File: src/rtl/tmvp_job_scheduler_if.sv
// Requester, core-control, operand-address and coefficient-stream signals of tmvp_job_scheduler.
// master = requesters/core side that drives requests and core status; slave = the scheduler.
interface tmvp_job_scheduler_if #(
  parameter int N          = 512,
  parameter int DATA_WIDTH = 8,
  parameter int BASE_WIDTH = 12
);
  localparam int AW = $clog2(N);

  logic                  req_0, req_1;
  logic [BASE_WIDTH-1:0] base_f_0, base_f_1, base_g_0, base_g_1;
  logic                  grant_0, grant_1, job_done_0, job_done_1, len_err;
  logic                  core_start, core_ready, core_done;
  logic [AW-1:0]         core_f_addr, core_g_addr;
  logic [BASE_WIDTH-1:0] bank_f_addr, bank_g_addr;
  logic [DATA_WIDTH-1:0] core_tdata, out_tdata;
  logic                  core_tvalid, out_tvalid_0, out_tvalid_1;
  logic [AW-1:0]         out_index;
  logic                  err_timeout;

  modport master (
    output req_0, req_1, base_f_0, base_f_1, base_g_0, base_g_1,
    output core_ready, core_done, core_f_addr, core_g_addr, core_tdata, core_tvalid,
    input  grant_0, grant_1, job_done_0, job_done_1, len_err, core_start,
    input  bank_f_addr, bank_g_addr, out_tdata, out_tvalid_0, out_tvalid_1, out_index, err_timeout
  );

  modport slave (
    input  req_0, req_1, base_f_0, base_f_1, base_g_0, base_g_1,
    input  core_ready, core_done, core_f_addr, core_g_addr, core_tdata, core_tvalid,
    output grant_0, grant_1, job_done_0, job_done_1, len_err, core_start,
    output bank_f_addr, bank_g_addr, out_tdata, out_tvalid_0, out_tvalid_1, out_index, err_timeout
  );
endinterface

File: src/rtl/tmvp_job_scheduler.sv
// Round-robin share of one TMVP core by two requesters; bank address is combinational, out stream 1-cycle registered.
// No stall path: requests wait in IDLE for core_ready, beats are never held. TMVP_WATCHDOG_EN adds a watchdog and HALT state.
module tmvp_job_scheduler #(
  parameter int N            = 512,
  parameter int REAL_N       = 509,
  parameter int DATA_WIDTH   = 8,
  parameter int BASE_WIDTH   = 12,
  parameter int DRAIN_CYCLES = 2,
  parameter int WDOG_CYCLES  = 65535
) (
  input logic                 clk,
  input logic                 reset,
  tmvp_job_scheduler_if.slave bus
);
  localparam int AW  = $clog2(N);
  localparam int DCW = $clog2(DRAIN_CYCLES + 1);
  localparam logic [AW-1:0]  REAL_N_C   = AW'(REAL_N);
  localparam logic [DCW-1:0] DRAIN_LAST = DCW'(DRAIN_CYCLES - 1);

`ifdef TMVP_WATCHDOG_EN
  typedef enum logic [2:0] {S_IDLE, S_START, S_RUN, S_DRAIN, S_HALT} state_t;
`else
  typedef enum logic [1:0] {S_IDLE, S_START, S_RUN, S_DRAIN} state_t;
`endif

  state_t                state_q, state_d;
  logic                  owner_q, rr_last_q, win_id, take, active, drain_last, fwd, wdog_trip;
  logic [BASE_WIDTH-1:0] base_f_q, base_g_q;
  logic [AW-1:0]         beat_cnt_q, out_index_q;
  logic [DCW-1:0]        drain_cnt_q;
  logic [DATA_WIDTH-1:0] out_tdata_q;
  logic                  out_tvalid_0_q, out_tvalid_1_q;

  // On a tie the requester that did not win last time goes first.
  assign win_id     = (bus.req_0 & bus.req_1) ? ~rr_last_q : bus.req_1;
  assign active     = (state_q == S_START) || (state_q == S_RUN) || (state_q == S_DRAIN);
  assign fwd        = bus.core_tvalid && ((state_q == S_RUN) || (state_q == S_DRAIN));
  assign drain_last = (state_q == S_DRAIN) && (drain_cnt_q == DRAIN_LAST) && !wdog_trip;

`ifdef TMVP_WATCHDOG_EN
  localparam int WW = $clog2(WDOG_CYCLES + 1);
  localparam logic [WW-1:0] WDOG_LAST = WW'(WDOG_CYCLES - 1);
  logic [WW-1:0] wdog_cnt_q;
  logic          err_q;

  assign wdog_trip = active && (wdog_cnt_q == WDOG_LAST);

  always_ff @(posedge clk) begin
    if (!reset) begin
      wdog_cnt_q <= '0;
      err_q      <= 1'b0;
    end else begin
      wdog_cnt_q <= active ? wdog_cnt_q + 1'b1 : '0;
      if (wdog_trip) err_q <= 1'b1;
    end
  end

  assign bus.err_timeout = err_q;
`else
  assign wdog_trip       = 1'b0;
  assign bus.err_timeout = 1'b0;
`endif

  always_comb begin
    state_d = state_q;
    take    = 1'b0;
    case (state_q)
      S_IDLE: begin
        if ((bus.req_0 | bus.req_1) && bus.core_ready) begin
          take    = 1'b1;
          state_d = S_START;
        end
      end
      S_START: state_d = S_RUN;
      S_RUN:   if (bus.core_done) state_d = S_DRAIN;
      S_DRAIN: if (drain_last) state_d = S_IDLE;
      default: state_d = state_q;
    endcase
`ifdef TMVP_WATCHDOG_EN
    if (wdog_trip) state_d = S_HALT;
`endif
  end

  always_ff @(posedge clk) begin
    if (!reset) begin
      state_q        <= S_IDLE;
      owner_q        <= 1'b0;
      rr_last_q      <= 1'b1;
      base_f_q       <= '0;
      base_g_q       <= '0;
      beat_cnt_q     <= '0;
      drain_cnt_q    <= '0;
      out_tdata_q    <= '0;
      out_index_q    <= '0;
      out_tvalid_0_q <= 1'b0;
      out_tvalid_1_q <= 1'b0;
    end else begin
      state_q        <= state_d;
      drain_cnt_q    <= (state_q == S_DRAIN) ? drain_cnt_q + 1'b1 : '0;
      out_tvalid_0_q <= fwd && !owner_q;
      out_tvalid_1_q <= fwd && owner_q;
      if (take) begin
        owner_q    <= win_id;
        rr_last_q  <= win_id;
        base_f_q   <= win_id ? bus.base_f_1 : bus.base_f_0;
        base_g_q   <= win_id ? bus.base_g_1 : bus.base_g_0;
        beat_cnt_q <= '0;
      end
      if (fwd) begin
        out_tdata_q <= bus.core_tdata;
        out_index_q <= beat_cnt_q;
        if (beat_cnt_q != REAL_N_C) beat_cnt_q <= beat_cnt_q + 1'b1;
      end
      if (drain_last) beat_cnt_q <= '0;
    end
  end

  assign bus.grant_0      = active && !owner_q;
  assign bus.grant_1      = active && owner_q;
  assign bus.job_done_0   = drain_last && !owner_q;
  assign bus.job_done_1   = drain_last && owner_q;
  assign bus.len_err      = drain_last && (beat_cnt_q != REAL_N_C);
  assign bus.core_start   = (state_q == S_START);
  // Kept combinational so the core sees its usual BRAM read latency.
  assign bus.bank_f_addr  = base_f_q + BASE_WIDTH'(bus.core_f_addr);
  assign bus.bank_g_addr  = base_g_q + BASE_WIDTH'(bus.core_g_addr);
  assign bus.out_tdata    = out_tdata_q;
  assign bus.out_index    = out_index_q;
  assign bus.out_tvalid_0 = out_tvalid_0_q;
  assign bus.out_tvalid_1 = out_tvalid_1_q;
endmodule
File: src/flat_wrapper.sv
// flat-port wrapper written by rule: the top's interface ports become plain ports
module tmvp_job_scheduler_flat 
#(
  parameter int N            = 512,
  parameter int REAL_N       = 509,
  parameter int DATA_WIDTH   = 8,
  parameter int BASE_WIDTH   = 12,
  parameter int DRAIN_CYCLES = 2,
  parameter int WDOG_CYCLES  = 65535
)
  (clk, reset, bus_req_0, bus_req_1, bus_base_f_0, bus_base_f_1, bus_base_g_0, bus_base_g_1, bus_core_ready, bus_core_done, bus_core_f_addr, bus_core_g_addr, bus_core_tdata, bus_core_tvalid, bus_grant_0, bus_grant_1, bus_job_done_0, bus_job_done_1, bus_len_err, bus_core_start, bus_bank_f_addr, bus_bank_g_addr, bus_out_tdata, bus_out_tvalid_0, bus_out_tvalid_1, bus_out_index, bus_err_timeout);
  tmvp_job_scheduler_if #(.N(N), .DATA_WIDTH(DATA_WIDTH), .BASE_WIDTH(BASE_WIDTH)) bus_i ();
  input logic clk;
  input logic reset;
  input wire logic [$bits(bus_i.req_0)-1:0] bus_req_0;
  input wire logic [$bits(bus_i.req_1)-1:0] bus_req_1;
  input wire logic [$bits(bus_i.base_f_0)-1:0] bus_base_f_0;
  input wire logic [$bits(bus_i.base_f_1)-1:0] bus_base_f_1;
  input wire logic [$bits(bus_i.base_g_0)-1:0] bus_base_g_0;
  input wire logic [$bits(bus_i.base_g_1)-1:0] bus_base_g_1;
  input wire logic [$bits(bus_i.core_ready)-1:0] bus_core_ready;
  input wire logic [$bits(bus_i.core_done)-1:0] bus_core_done;
  input wire logic [$bits(bus_i.core_f_addr)-1:0] bus_core_f_addr;
  input wire logic [$bits(bus_i.core_g_addr)-1:0] bus_core_g_addr;
  input wire logic [$bits(bus_i.core_tdata)-1:0] bus_core_tdata;
  input wire logic [$bits(bus_i.core_tvalid)-1:0] bus_core_tvalid;
  output wire logic [$bits(bus_i.grant_0)-1:0] bus_grant_0;
  output wire logic [$bits(bus_i.grant_1)-1:0] bus_grant_1;
  output wire logic [$bits(bus_i.job_done_0)-1:0] bus_job_done_0;
  output wire logic [$bits(bus_i.job_done_1)-1:0] bus_job_done_1;
  output wire logic [$bits(bus_i.len_err)-1:0] bus_len_err;
  output wire logic [$bits(bus_i.core_start)-1:0] bus_core_start;
  output wire logic [$bits(bus_i.bank_f_addr)-1:0] bus_bank_f_addr;
  output wire logic [$bits(bus_i.bank_g_addr)-1:0] bus_bank_g_addr;
  output wire logic [$bits(bus_i.out_tdata)-1:0] bus_out_tdata;
  output wire logic [$bits(bus_i.out_tvalid_0)-1:0] bus_out_tvalid_0;
  output wire logic [$bits(bus_i.out_tvalid_1)-1:0] bus_out_tvalid_1;
  output wire logic [$bits(bus_i.out_index)-1:0] bus_out_index;
  output wire logic [$bits(bus_i.err_timeout)-1:0] bus_err_timeout;
  assign bus_i.req_0 = bus_req_0;
  assign bus_i.req_1 = bus_req_1;
  assign bus_i.base_f_0 = bus_base_f_0;
  assign bus_i.base_f_1 = bus_base_f_1;
  assign bus_i.base_g_0 = bus_base_g_0;
  assign bus_i.base_g_1 = bus_base_g_1;
  assign bus_i.core_ready = bus_core_ready;
  assign bus_i.core_done = bus_core_done;
  assign bus_i.core_f_addr = bus_core_f_addr;
  assign bus_i.core_g_addr = bus_core_g_addr;
  assign bus_i.core_tdata = bus_core_tdata;
  assign bus_i.core_tvalid = bus_core_tvalid;
  assign bus_grant_0 = bus_i.grant_0;
  assign bus_grant_1 = bus_i.grant_1;
  assign bus_job_done_0 = bus_i.job_done_0;
  assign bus_job_done_1 = bus_i.job_done_1;
  assign bus_len_err = bus_i.len_err;
  assign bus_core_start = bus_i.core_start;
  assign bus_bank_f_addr = bus_i.bank_f_addr;
  assign bus_bank_g_addr = bus_i.bank_g_addr;
  assign bus_out_tdata = bus_i.out_tdata;
  assign bus_out_tvalid_0 = bus_i.out_tvalid_0;
  assign bus_out_tvalid_1 = bus_i.out_tvalid_1;
  assign bus_out_index = bus_i.out_index;
  assign bus_err_timeout = bus_i.err_timeout;
  tmvp_job_scheduler #(.N(N), .REAL_N(REAL_N), .DATA_WIDTH(DATA_WIDTH), .BASE_WIDTH(BASE_WIDTH), .DRAIN_CYCLES(DRAIN_CYCLES), .WDOG_CYCLES(WDOG_CYCLES)) u_core (.clk(clk), .reset(reset), .bus(bus_i));
endmodule
File: config.mk
export PLATFORM = asap7
export DESIGN_NAME = tmvp_job_scheduler_flat
export DESIGN_NICKNAME = d
export VERILOG_FILES = /design/src/rtl/tmvp_job_scheduler_if.sv /design/src/rtl/tmvp_job_scheduler.sv /design/src/flat_wrapper.sv
export SDC_FILE = /design/constraint.sdc
export NUM_CORES = 1
export LEC_CHECK = 0
export CAP_MARGIN = 15
export CORE_MARGIN = 3
export CORE_UTILIZATION = 35
export CORNER = BC
export CTS_CLUSTER_DIAMETER = 10
export DETAILED_ROUTE_END_ITERATION = 8
export DONT_BUFFER_PORTS = 1
export GPL_TIMING_DRIVEN = 0
export SLEW_MARGIN = 20
export SYNTH_ARGS = -nofsm -noshare
export SYNTH_HDL_FRONTEND = slang
export SYNTH_SLANG_ARGS = --single-unit
File: constraint.sdc
# times in ps, capacitances in fF
create_clock -name clk -period 310 [get_ports clk]
set_input_delay 46.5 -clock clk [delete_from_list [all_inputs] [get_ports clk]]
set_output_delay 46.5 -clock clk [all_outputs]
set_load 3 [all_outputs]
==> out/summary.txt, run 1 <==
Clock Power Share - 27.7%
WP data arrival - 274 ps
Max Clk Rate - 3.12 GHz
Final WS setup - -10.4 ps
Commonest cells after routing, fill and taps aside - AND2x2 (65), INVx1 (60), DFFHQNx1 (58), OA211x2 (49), OR3x1 (30)
WL M4 - 209 um
DRT M2 WL - 522 um
Worst path most repeated cell - MAJx2
Critical-path top delay cell - DFFHQNx1
Post-layout nets - 564
Most common cell after layout, fill and taps aside - AND2x2
Rows - 45
Max-Cap Viols - 0
Worst Path Max Fanout - 3
1st-pass router iterations - 6
# DRC - 0
RSZ-0062 raised after global routing - yes
Clk root buf - BUFx4
Placed insts - 553
Hold Path Origin - bus_core_tdata[0]
Vias/cell - 6.93
Clock skew - 2.36 ps
CTS tree - done
Buffers and inverters on the worst path - 2
Yosys cell types - 31
Slew @ Worst Pin - 43.1 ps
Crit path time final - 320 ps
Layout cell share with drive strength beyond 1 - 47.9%
Post-Syn Area - 55.9 sq um
Post-DP HPWL - 1300 um
Critical path class - flip-flop to output pin
Setup violators final - 3
Die area - 347 sq um
Start point of the critical path - u_core.base_f_q[0]
Crit-path cells - INVx1 -> AND2x2 -> FAx1 -> INVx1 -> MAJx2 -> MAJx2 -> MAJx2 -> MAJx2 -> AO21x1 -> XOR2x2
Iter 0 DRT Violations - 68
Tcrit/Tclk final - 103%
CTS sink count - 58
Synth Warn # - 1
Pre-CTS WS - 29.6 ps
LEAKAGE - 42.4 nW
Critical path launch point type - flip-flop
Status - finished with violations
Longest Clk Path Bufs - 2
Post-Synthesis Cells - 463
Comb pwr share - 34.2%
Port Buffers - 0
Post-Route WL - 1550 um
Tot GR Track Use - 5.25%
Clock latency of the later-clocked register in the worst-skew pair - 46 ps
Main synth FF type - DFFHQNx1
Core ar. - 153 sq um
DR vias - 3990
CP endpoint kind - output pin
Htree depth - 3
Synth-to-layout area growth - 9.07%
Pin count of the biggest net entering global routing - 11
Routed wl M3 - 611 um
Async SR Flop Fraction - 0%
Avg Cell Area, Syn - 0.121 sq um
Fillers - 787
HP Class - primary input to flip-flop
Sequential area share after synthesis - 30.2%
Hold_ws - 7.24 ps
Final ANT Viol Nets - 0
Reg-to-reg critical path startpoint - u_core.state_q[1]
Worst IR Drop VDD - 2.66 mV
Initial Util - 36.6%
Vias in the first global route - 3884
Count of non-filler cells in the finished layout - 576
CP required - 264 ps
Remaining Overflow, GRT - 0
Die Width - 18.6 um
Slew HR - 86.5%
Top cell family by delay on the critical path - adder cells
TritonCTS buffer count - 9
Reg clk slew, reported paths - 16 ps
PwrDens - 14500 nW/um^2
Reported net switching power - 0.282 mW
Synthesized Nets - 546
Endpoints failing hold - 0
Seq cells post-synth - 58
Sequential power share - 38.1%
Top sig layer - M5
Routed wire per std cell - 2.69 um
GP Congestion - 0.544
Slowest stage delay, CP - 40 ps
Sw Ratio - 31.8%
Final antenna diode count - 0
Int Power - 0.605 mW
Hold buffers post-CTS - 0
Failing checks - setup timing
Slew Limit Fails - 0
Global-route wire length before repair - 2220 um
Height of the die - 18.6 um
Top-Level Pins - 131
## cell families after synthesis
group | count (synthesis) | synth area share (%)
flip-flops | 58 | 30.2
other | 1 | 0.0782
buffers and inverters | 87 | 8.08
AO/OA/AOI/OAI | 104 | 20.9
AND/OR/NAND/NOR | 157 | 25.3
XOR/XNOR | 37 | 10.7
adder cells (fa/ha/maj) | 19 | 4.72
## path summary, 6_finish.rpt
check                                          endpoint  slack [ps]  depth (start not counted)
worst max-delay path                 bus_bank_f_addr[8]         -10                         10
worst min-delay path            u_core.bus.out_tdata[0]           7                          1
worst max register to register     u_core.beat_cnt_q[7]         102                          7
worst min register to register  u_core.bus.out_tvalid_0          45                          1
## Yosys cell counts, types with 2 or more instances
cell / instances / area share (%)
AND2x2: 65 / 10
AND3x1: 12 / 1.9
AND4x1: 5 / 0.91
AO21x1: 24 / 3.8
AO221x1: 6 / 1.6
AO22x1: 3 / 0.70
AOI21x1: 2 / 0.42
BUFx2: 20 / 2.6
DFFHQNx1: 58 / 30
FAx1: 2 / 0.73
INVx1: 60 / 4.7
INVx2: 6 / 0.63
MAJx2: 17 / 4.0
NAND2x1: 26 / 4.1
NOR2x1: 8 / 1.3
OA211x2: 49 / 10
OA21x2: 10 / 1.8
OAI21x1: 7 / 1.5
OR2x2: 4 / 0.63
OR3x1: 30 / 4.7
OR4x1: 5 / 0.91
XNOR2x1: 2 / 0.63
XNOR2x2: 27 / 7.7
XOR2x2: 8 / 2.3
## power groups by stage
stage | sequential (mW) | clock [mW] | combinational, mW
final | 0.338 | 0.246 | 0.303
after global routing | 0.339 | 0.259 | 0.319
after CTS | 0.338 | 0.250 | 0.306
after detailed placement | 0.348 | 0 | 0.301
after global placement | 0.348 | 0 | 0.300
after floorplan | 0.346 | 0 | 0.272
## per-layer routing
layer,vias to the layer above,track usage (%)
M1,1589,-
M2,2055,9.23
M3,245,8.99
M4,101,3.82
M5,0,4.23
M6,0,0
M7,-,0
## state kept, by name (all words and copies together) (netlist names)
name,count
u_core.drain_cnt_q,2
u_core.rr_last_q,1
u_core.beat_cnt_q,9
u_core.bus.out_index,9
u_core.bus.out_tvalid_0,1
u_core.owner_q,1
u_core.bus.out_tvalid_1,1
u_core.bus.out_tdata,8
u_core.base_f_q,12
u_core.base_g_q,12
u_core.state_q,2
## metrics by stage
stage	area, sq um	total power, mW	utilization, %	TNS [ps]
CTS	60.8	0.895	39.8	-37.1
detailed placement	58.5	0.649	38.3	0
global route	61.0	0.917	39.9	-54.3
finish	61.0	0.886	39.9	-23.8
floorplan	55.9	0.618	-	0
global placement	58.5	0.647	38.3	0
## what timing repair did
| item | 4_1_cts | 5_1_grt |
|---|---|---|
| resized for setup | 0 | 0 |
| pin swaps | 7 | 5 |
| setup buffers | 5 | 2 |
| cloned | 0 | 0 |
| setup endpoints to repair | 3 | 5 |
## area by class of cell
type / count / area [sq um] / share of cell area, %
well taps: 90 / 2.62 / 4.30
clock inverters: 3 / 0.219 / 0.359
repair buffers: 7 / 0.612 / 1.00
inverters: 66 / 2.97 / 4.88
clock buffers: 13 / 1.62 / 2.65
tie cells: 1 / 0.0437 / 0.0717
plain buffers: 21 / 1.55 / 2.53
multi-input cells: 317 / 34.4 / 56.5
flip-flops and latches: 58 / 16.9 / 27.7
## worst reg2reg max path, stage by stage (launching register included)
cell	delay (ps)
DFFHQNx1	52
INVx1	26
NAND2x1	15
OR4x1	44
OR3x1	28
OR2x2	17
INVx1	5
OA21x2	14
Power figures use the tool's default switching activity.
==> run 2: changes to the inputs <==
Settings changed: ABC_AREA set to 1, PLACE_DENSITY set to 0.5, RECOVER_POWER set to 100.
==> run 2 against run 1 <==
The flow now finishes without violations. Hold slack improved by 6.0 ps. Wire length rose by 2.5%. Via count rose by 3.9%. Non-clock buffer count fell by 2. Critical path type unchanged. Global-route usage barely moved. Largest power group unchanged. Cell count rose by 12%. Die area rose by 5.5%.
==> out/summary.txt, run 2 <==
Remaining Overflow, GRT - 0 (unchanged)
Post-CTS Repair Setup Buffers - 0 (-5)
Final WS setup - 28.4 ps (+38.8 ps)
Endpoints failing hold - 0 (unchanged)
CP endpoint kind - output pin
Height of the die - 19.1 um (+2.7%)
Avg Cell Area, Syn - 0.115 sq um (-4.6%)
Worst R2R Setup Slack - 87 ps (-15 ps)
Synth Warn # - 1 (unchanged)
CTS sink count - 58 (unchanged)
Hold path depth - 2 (+1)
Hold buffers post-CTS - 8 (+8)
Regs by FF count - u_core.base_f_q: 12 flops, u_core.base_g_q: 12 flops
Initial Util - 36.5% (-0.11 points)
PwrDens - 13500 nW/um^2 (-7.3%)
RSZ-0062 raised after global routing - no
Tcrit/Tclk final - 90.8% (-13 points)
Post-CTS sizing - 0 (unchanged)
Core ar. - 166 sq um (+8.5%)
Top post-synthesis cells by area - DFFHQNx1 (28%), NAND2x1 (8.8%), NOR2x1 (6.2%), INVx1 (6.1%), OAI21x1 (6.0%)
Worst Path Max Fanout - 5 (+2)
Routed wl M3 - 626 um (+2.5%)
Post-Syn Area - 60.5 sq um (+8.2%)
Final antenna diode count - 0 (unchanged)
Critical path launch point type - flip-flop
Critical-path top delay cell - DFFHQNx1
Global-route wire length before repair - 2340 um (+5.6%)
Routed wire per std cell - 2.47 um (-8.2%)
CP required - 264 ps (about the same)
Yosys cell types - 31 (unchanged)
Vias in the first global route - 4084 (+5.1%)
Longest Clk Path Bufs - 2 (unchanged)
Reg-to-reg critical path startpoint - u_core.state_q[0]
Die Width - 19.1 um (+2.7%)
R2R Path End - u_core.beat_cnt_q[8]
Reg2reg path depth - 8 (+1)
CTS tree - done
Clock latency of the later-clocked register in the worst-skew pair - 47 ps (about the same)
DR vias - 4147 (+3.9%)
Top cell family by delay on the critical path - flip-flops
Post-Synthesis Cells - 525 (+13%)
Worst IR Drop VDD - 2.45 mV (-7.8%)
Hold Path Origin - bus_core_tdata[4]
Leading area contributor after synthesis - DFFHQNx1
Slew HR - 80.9% (-5.6 points)
Most numerous cell in the Yosys netlist - INVx1
WL M4 - 227 um (+8.6%)
Rows - 47 (+4.4%)
Layout cell share with drive strength beyond 1 - 33.0% (-15 points)
Clock skew - 3.07 ps (+0.719 ps)
Status - finished clean
Commonest cells after routing, fill and taps aside - INVx1 (88), NAND2x1 (62), DFFHQNx1 (58), NOR2x1 (44), AND2x2 (38)
LEAKAGE - 41.8 nW (-1.6%)
Synth-to-layout area growth - 7.23%
Critical path class - flip-flop to output pin
# DRC - 0 (unchanged)
Vias/cell - 6.45 (-6.9%)
DRT M2 WL - 553 um (+5.9%)
HP Class - primary input to flip-flop
Crit path time final - 282 ps (-38.8 ps)
Max Clk Rate - 3.55 GHz (+14%)
Iter 0 DRT Violations - 48 (-29%)
Crit-path cells - INVx1 -> FAx1 -> INVx1 -> AND3x1 -> OAI21x1 -> OAI21x1 -> XNOR2x2
Post-synth top area share - 28.0% (-2.3 points)
WP data arrival - 235 ps (-39 ps)
1st-pass router iterations - 4 (-2)
Max-Cap Viols - 0 (unchanged)
Port Buffers - 0 (unchanged)
Post-DP HPWL - 1360 um (+5.1%)
TritonCTS buffer count - 9 (unchanged)
Most instantiated cells after synthesis - INVx1 (84), NAND2x1 (61), DFFHQNx1 (58), NOR2x1 (43)
Post-layout nets - 627 (+11%)
Buffers and inverters on the worst path - 2 (unchanged)
Slew Limit Fails - 0 (unchanged)
Async SR Flop Fraction - 0% (unchanged)
Setup TNS - 0 ps (+23.8 ps)
Clk root buf - BUFx4
Post-Route WL - 1590 um (+2.5%)
Seq cells post-synth - 58 (unchanged)
Top-Level Pins - 131 (unchanged)
Hold worst-path end - u_core.bus.out_tdata[4]
Pin count of the biggest net entering global routing - 11 (unchanged)
Synthesized Nets - 608 (+11%)
Htree depth - 3 (unchanged)
Final ANT Viol Nets - 0 (unchanged)
Sequential area share after synthesis - 28.0% (-2.3 points)
Tot GR Track Use - 5.25% (-0.0057 points)
GP Congestion - 0.547 (+0.70%)
Slowest stage delay, CP - 53 ps (+13 ps)
Main synth FF type - DFFHQNx1
Die area - 367 sq um (+5.5%)
Reg clk slew, reported paths - 16 ps (about the same)
Slew @ Worst Pin - 61.0 ps (+18.0 ps)
Setup violators final - 0 (-3)
Most common cell after layout, fill and taps aside - INVx1
Pre-CTS WS - 78.3 ps (+48.7 ps)
[run 2: cell type report]
type | count | area, sq um
flip-flops and latches | 58 | 16.9
well taps | 94 | 2.74
repair buffers | 8 | 0.583
clock inverters | 4 | 0.292
tie cells | 1 | 0.0437
clock buffers | 12 | 1.27
multi-input cells | 359 | 37.8
fillers | 867 | 101
plain buffers | 18 | 1.33
inverters | 89 | 3.92
[run 2: metal layers]
layer / GRT usage [%] / part of all wire [%] / vias to the layer above
M4: 4.12 / 14 / 93
M1: - / - / 1707
M5: 3.71 / 11 / 4
M7: 0 / 0 / -
M3: 8.69 / 39 / 212
M2: 9.73 / 35 / 2131
M6: 0 / 0 / 0
[run 2: cell families (layout without fill, tap and decap cells)]
group                      count (synthesis)  count (layout)  synth area share, %
adders and majority gates                  2               2                0.675
other                                      1               1               0.0723
xor gates and xnor gates                  33              33                 8.75
DFF                                       58              58                 28.0
buffers and inverters                    107             131                 8.94
and+or+nand+nor                          169             169                 26.1
AOI/OAI and AO/OA                        155             155                 27.5
[run 2: where the power goes]
group | switching [mW] | leakage, nW | internal [mW] | total, mW
registers | 0.0261 | 9.44 | 0.319 | 0.345
clock network | 0.112 | 1.14 | 0.0987 | 0.211
logic | 0.178 | 31.2 | 0.140 | 0.318
[run 2: worst max-delay path by stage]
stage | slack (ps) | cells after the start | to | from
after floorplan | 91 | 8 | bus_bank_g_addr[8] | bus_core_g_addr[0]
after CTS | 26 | 7 | bus_bank_g_addr[8] | u_core.base_g_q[1]
after detailed placement | 78 | 7 | bus_bank_g_addr[8] | u_core.base_g_q[1]
after global routing | 17 | 7 | bus_bank_g_addr[8] | u_core.base_g_q[1]
after global placement | 82 | 8 | bus_bank_g_addr[8] | bus_core_g_addr[0]
final | 28 | 7 | bus_bank_g_addr[8] | u_core.base_g_q[1]
[run 2: stage by stage]
step / hold slack (ps) / instance area (sq um) / total power [mW] / instances / util (%)
6_report: 13.3 / 64.9 / 0.873 / 643 / 39.1
2_1_floorplan: 35.1 / 60.5 / 0.649 / 525 / -
3_3_place_gp: 36.2 / 63.2 / 0.679 / 619 / 38.1
3_5_place_dp: 36.6 / 63.2 / 0.681 / 619 / 38.1
4_1_cts: 11.0 / 65.4 / 0.890 / 643 / 39.4
5_1_grt: 8.96 / 64.9 / 0.909 / 643 / 39.1
[run 2: worst reg2reg max path, delay by kind of cell, from the launching register on]
| kind | cells | stage delay, ps |
|---|---|---|
| AO/OA/AOI/OAI | 2 | 26 |
| flip-flops | 1 | 49 |
| buffers and inverters | 3 | 76 |
| AND/OR/NAND/NOR | 3 | 61 |
==> run 3: changes to the inputs <==
Clock period 310 ps to 270 ps, I/O delays scaled along.
==> run 3 against run 2 <==
Count of clock-buffer cells in the layout unchanged. First-iteration DRC count decreased by 21%. Final area increased by 0.54%. Critical path depth increased by 2. Sequential cell count stayed put. Sequential share of layout area shrank 0.095 points. Via count up 0.75%. Clock skew is essentially flat. Clock power rose by 15%. Setup slack got worse by 20 ps. Hold slack got worse by 6.1 ps. Critical path type unchanged. Critical endpoint is now bus_bank_f_addr[10].
==> out/summary.txt, run 3 (same netlist as run 2, synthesis figures left out) <==
Height of the die - 19.1 um (unchanged)
Regs by FF count - u_core.base_f_q: 12 flops, u_core.base_g_q: 12 flops
Synth-to-layout area growth - 7.81%
Reg clk slew, reported paths - 16 ps (about the same)
Critical-path top delay cell - DFFHQNx1
HP Class - primary input to flip-flop
Worst IR Drop VDD - 2.81 mV (+15%)
DR vias - 4178 (+0.75%)
Worst Path Max Fanout - 3 (-2)
Critical path launch point type - flip-flop
WL M4 - 226 um (-0.44%)
Initial Util - 36.5% (unchanged)
RSZ-0062 raised after global routing - yes
Vias/cell - 6.46 (+0.12%)
Max Clk Rate - 3.82 GHz
Clk root buf - BUFx4
CTS tree - done
Slowest stage delay, CP - 39 ps (-14 ps)
CP endpoint kind - output pin
Clock latency of the later-clocked register in the worst-skew pair - 47 ps (about the same)
Die Width - 19.1 um (unchanged)
Port Buffers - 0 (unchanged)
WP data arrival - 222 ps (-14 ps)
Iter 0 DRT Violations - 38 (-21%)
CP required - 230 ps (-34 ps)
Final ANT Viol Nets - 0 (unchanged)
Post-layout nets - 631 (+0.64%)
Global-route wire length before repair - 2340 um (+0.21%)
Crit-path cells - INVx1 -> NAND2x1 -> INVx1 -> FAx1 -> INVx1 -> AND3x1 -> OAI21x1 -> OAI21x1 -> XOR2x2
Status - finished clean
Post-Route WL - 1590 um (+0.19%)
Slew Limit Fails - 0 (unchanged)
LEAKAGE - 42.2 nW (+1.0%)
Most common cell after layout, fill and taps aside - INVx1
Final antenna diode count - 0 (unchanged)
Post-DP HPWL - 1360 um (unchanged)
Worst path most repeated cell - INVx1
Setup TNS - 0 ps (unchanged)
Crit path time final - 262 ps
Top-Level Pins - 131 (unchanged)
Slew @ Worst Pin - 61.3 ps (+0.230 ps)
Worst R2R Setup Slack - 47 ps (-40 ps)
Endpoints failing hold - 0 (unchanged)
Storage cell area - 16.9 sq um (+0.17%)
Tot Pwr - 1.01 mW (+15%)
Tcrit/Tclk final - 97.1%
TritonCTS buffer count - 9 (unchanged)
CTS sink count - 58 (unchanged)
Commonest cells after routing, fill and taps aside - INVx1 (88), NAND2x1 (62), DFFHQNx1 (56), NOR2x1 (44), AND2x2 (38)
PwrDens - 15400 nW/um^2 (+15%)
Hold_ws - 7.19 ps (-6.08 ps)
Vias in the first global route - 4106 (+0.54%)
Htree depth - 3 (unchanged)
Top cell family by delay on the critical path - flip-flops
Setup violators final - 0 (unchanged)
Core ar. - 166 sq um (unchanged)
Fillers - 871 (+0.46%)
Layout cell share with drive strength beyond 1 - 33.8% (+0.85 points)
DRT M2 WL - 550 um (-0.54%)
Rows - 47 (unchanged)
Critical path class - flip-flop to output pin
Buffers and inverters on the worst path - 3 (+1)
Routed wl M3 - 631 um (+0.80%)
Clock skew - 3.09 ps (+0.0166 ps)
Tot GR Track Use - 5.26% (+0.0092 points)
Remaining Overflow, GRT - 0 (unchanged)
Routed wire per std cell - 2.46 um (-0.43%)
Die area - 367 sq um (unchanged)
GP Congestion - 0.547 (unchanged)
Area of the multi-input gates - 37.8 sq um (unchanged)
# DRC - 0 (unchanged)
Slew HR - 80.9% (about the same)
Pin count of the biggest net entering global routing - 11 (unchanged)
Max-Cap Viols - 0 (unchanged)
1st-pass router iterations - 4 (unchanged)
Longest Clk Path Bufs - 2 (unchanged)
==> run 3: cell count changes in the layout (fill, tap and decap cells not counted) <==
| cell | previous run | this run |
|---|---|---|
| BUFx2 | 25 | 27 |
| BUFx3 | 1 | 3 |
| DFFHQNx2 | 0 | 2 |
| DFFHQNx1 | 58 | 56 |
==> run 3: report_power, final <==
group / switching, mW / leakage (nW) / total, mW / internal, mW
Combinational: 0.207 / 31.5 / 0.371 / 0.163
Sequential: 0.0278 / 9.52 / 0.394 / 0.366
Clock: 0.129 / 1.14 / 0.242 / 0.113
==> run 3: final timing paths <==
kind	to	from	depth (start not counted)
setup reg to reg	u_core.beat_cnt_q[8]	u_core.state_q[0]	8
hold reg to reg	u_core.bus.out_index[5]	u_core.bus.out_index[5]	1
hold / removal	u_core.bus.out_tdata[5]	bus_core_tdata[5]	2
setup / recovery	bus_bank_f_addr[10]	u_core.base_f_q[0]	9
==> run 3: area by class of cell <==
class,instances,area share [%]
Buffer,18,2.03
Tap cell,94,4.20
Inverter,89,6.02
Multi-Input combinational cell,359,57.9
Sequential cell,58,26.0
Timing Repair Buffer,12,1.39
Tie cell,1,0.0671
Clock buffer,12,1.95
Clock inverter,4,0.447
==> run 3: timing repair <==
| action | CTS | global route |
|---|---|---|
| endpoints found under the setup margin | 4 | 4 |
| resized for setup | 2 | 1 |
| cloned | 0 | 0 |
| hold buffers | 8 | 0 |
| setup buffers | 3 | 1 |
| endpoints found under the hold margin | 8 | 0 |
==> run 3: through the flow <==
step	instance area, sq um	util [%]	worst slack, ps	std cells
5_1_grt	65.2	39.3	-4.52	647
6_report	65.2	39.3	7.96	647
3_5_place_dp	63.2	38.1	44.3	619
4_1_cts	65.7	39.6	3.78	646
2_1_floorplan	60.5	-	58.2	525
3_3_place_gp	63.2	38.1	48.0	619
==> run 3: per-layer routing <==
metal  vias to the layer above  GRT usage [%]  part of all wire (%)
M1                        1715              -                     -
M2                        2150           9.73                    35
M3                         216           8.73                    40
M4                          93           4.12                    14
M5                           4           3.71                    11
M6                           0              0                     0
M7                           -              0                     0
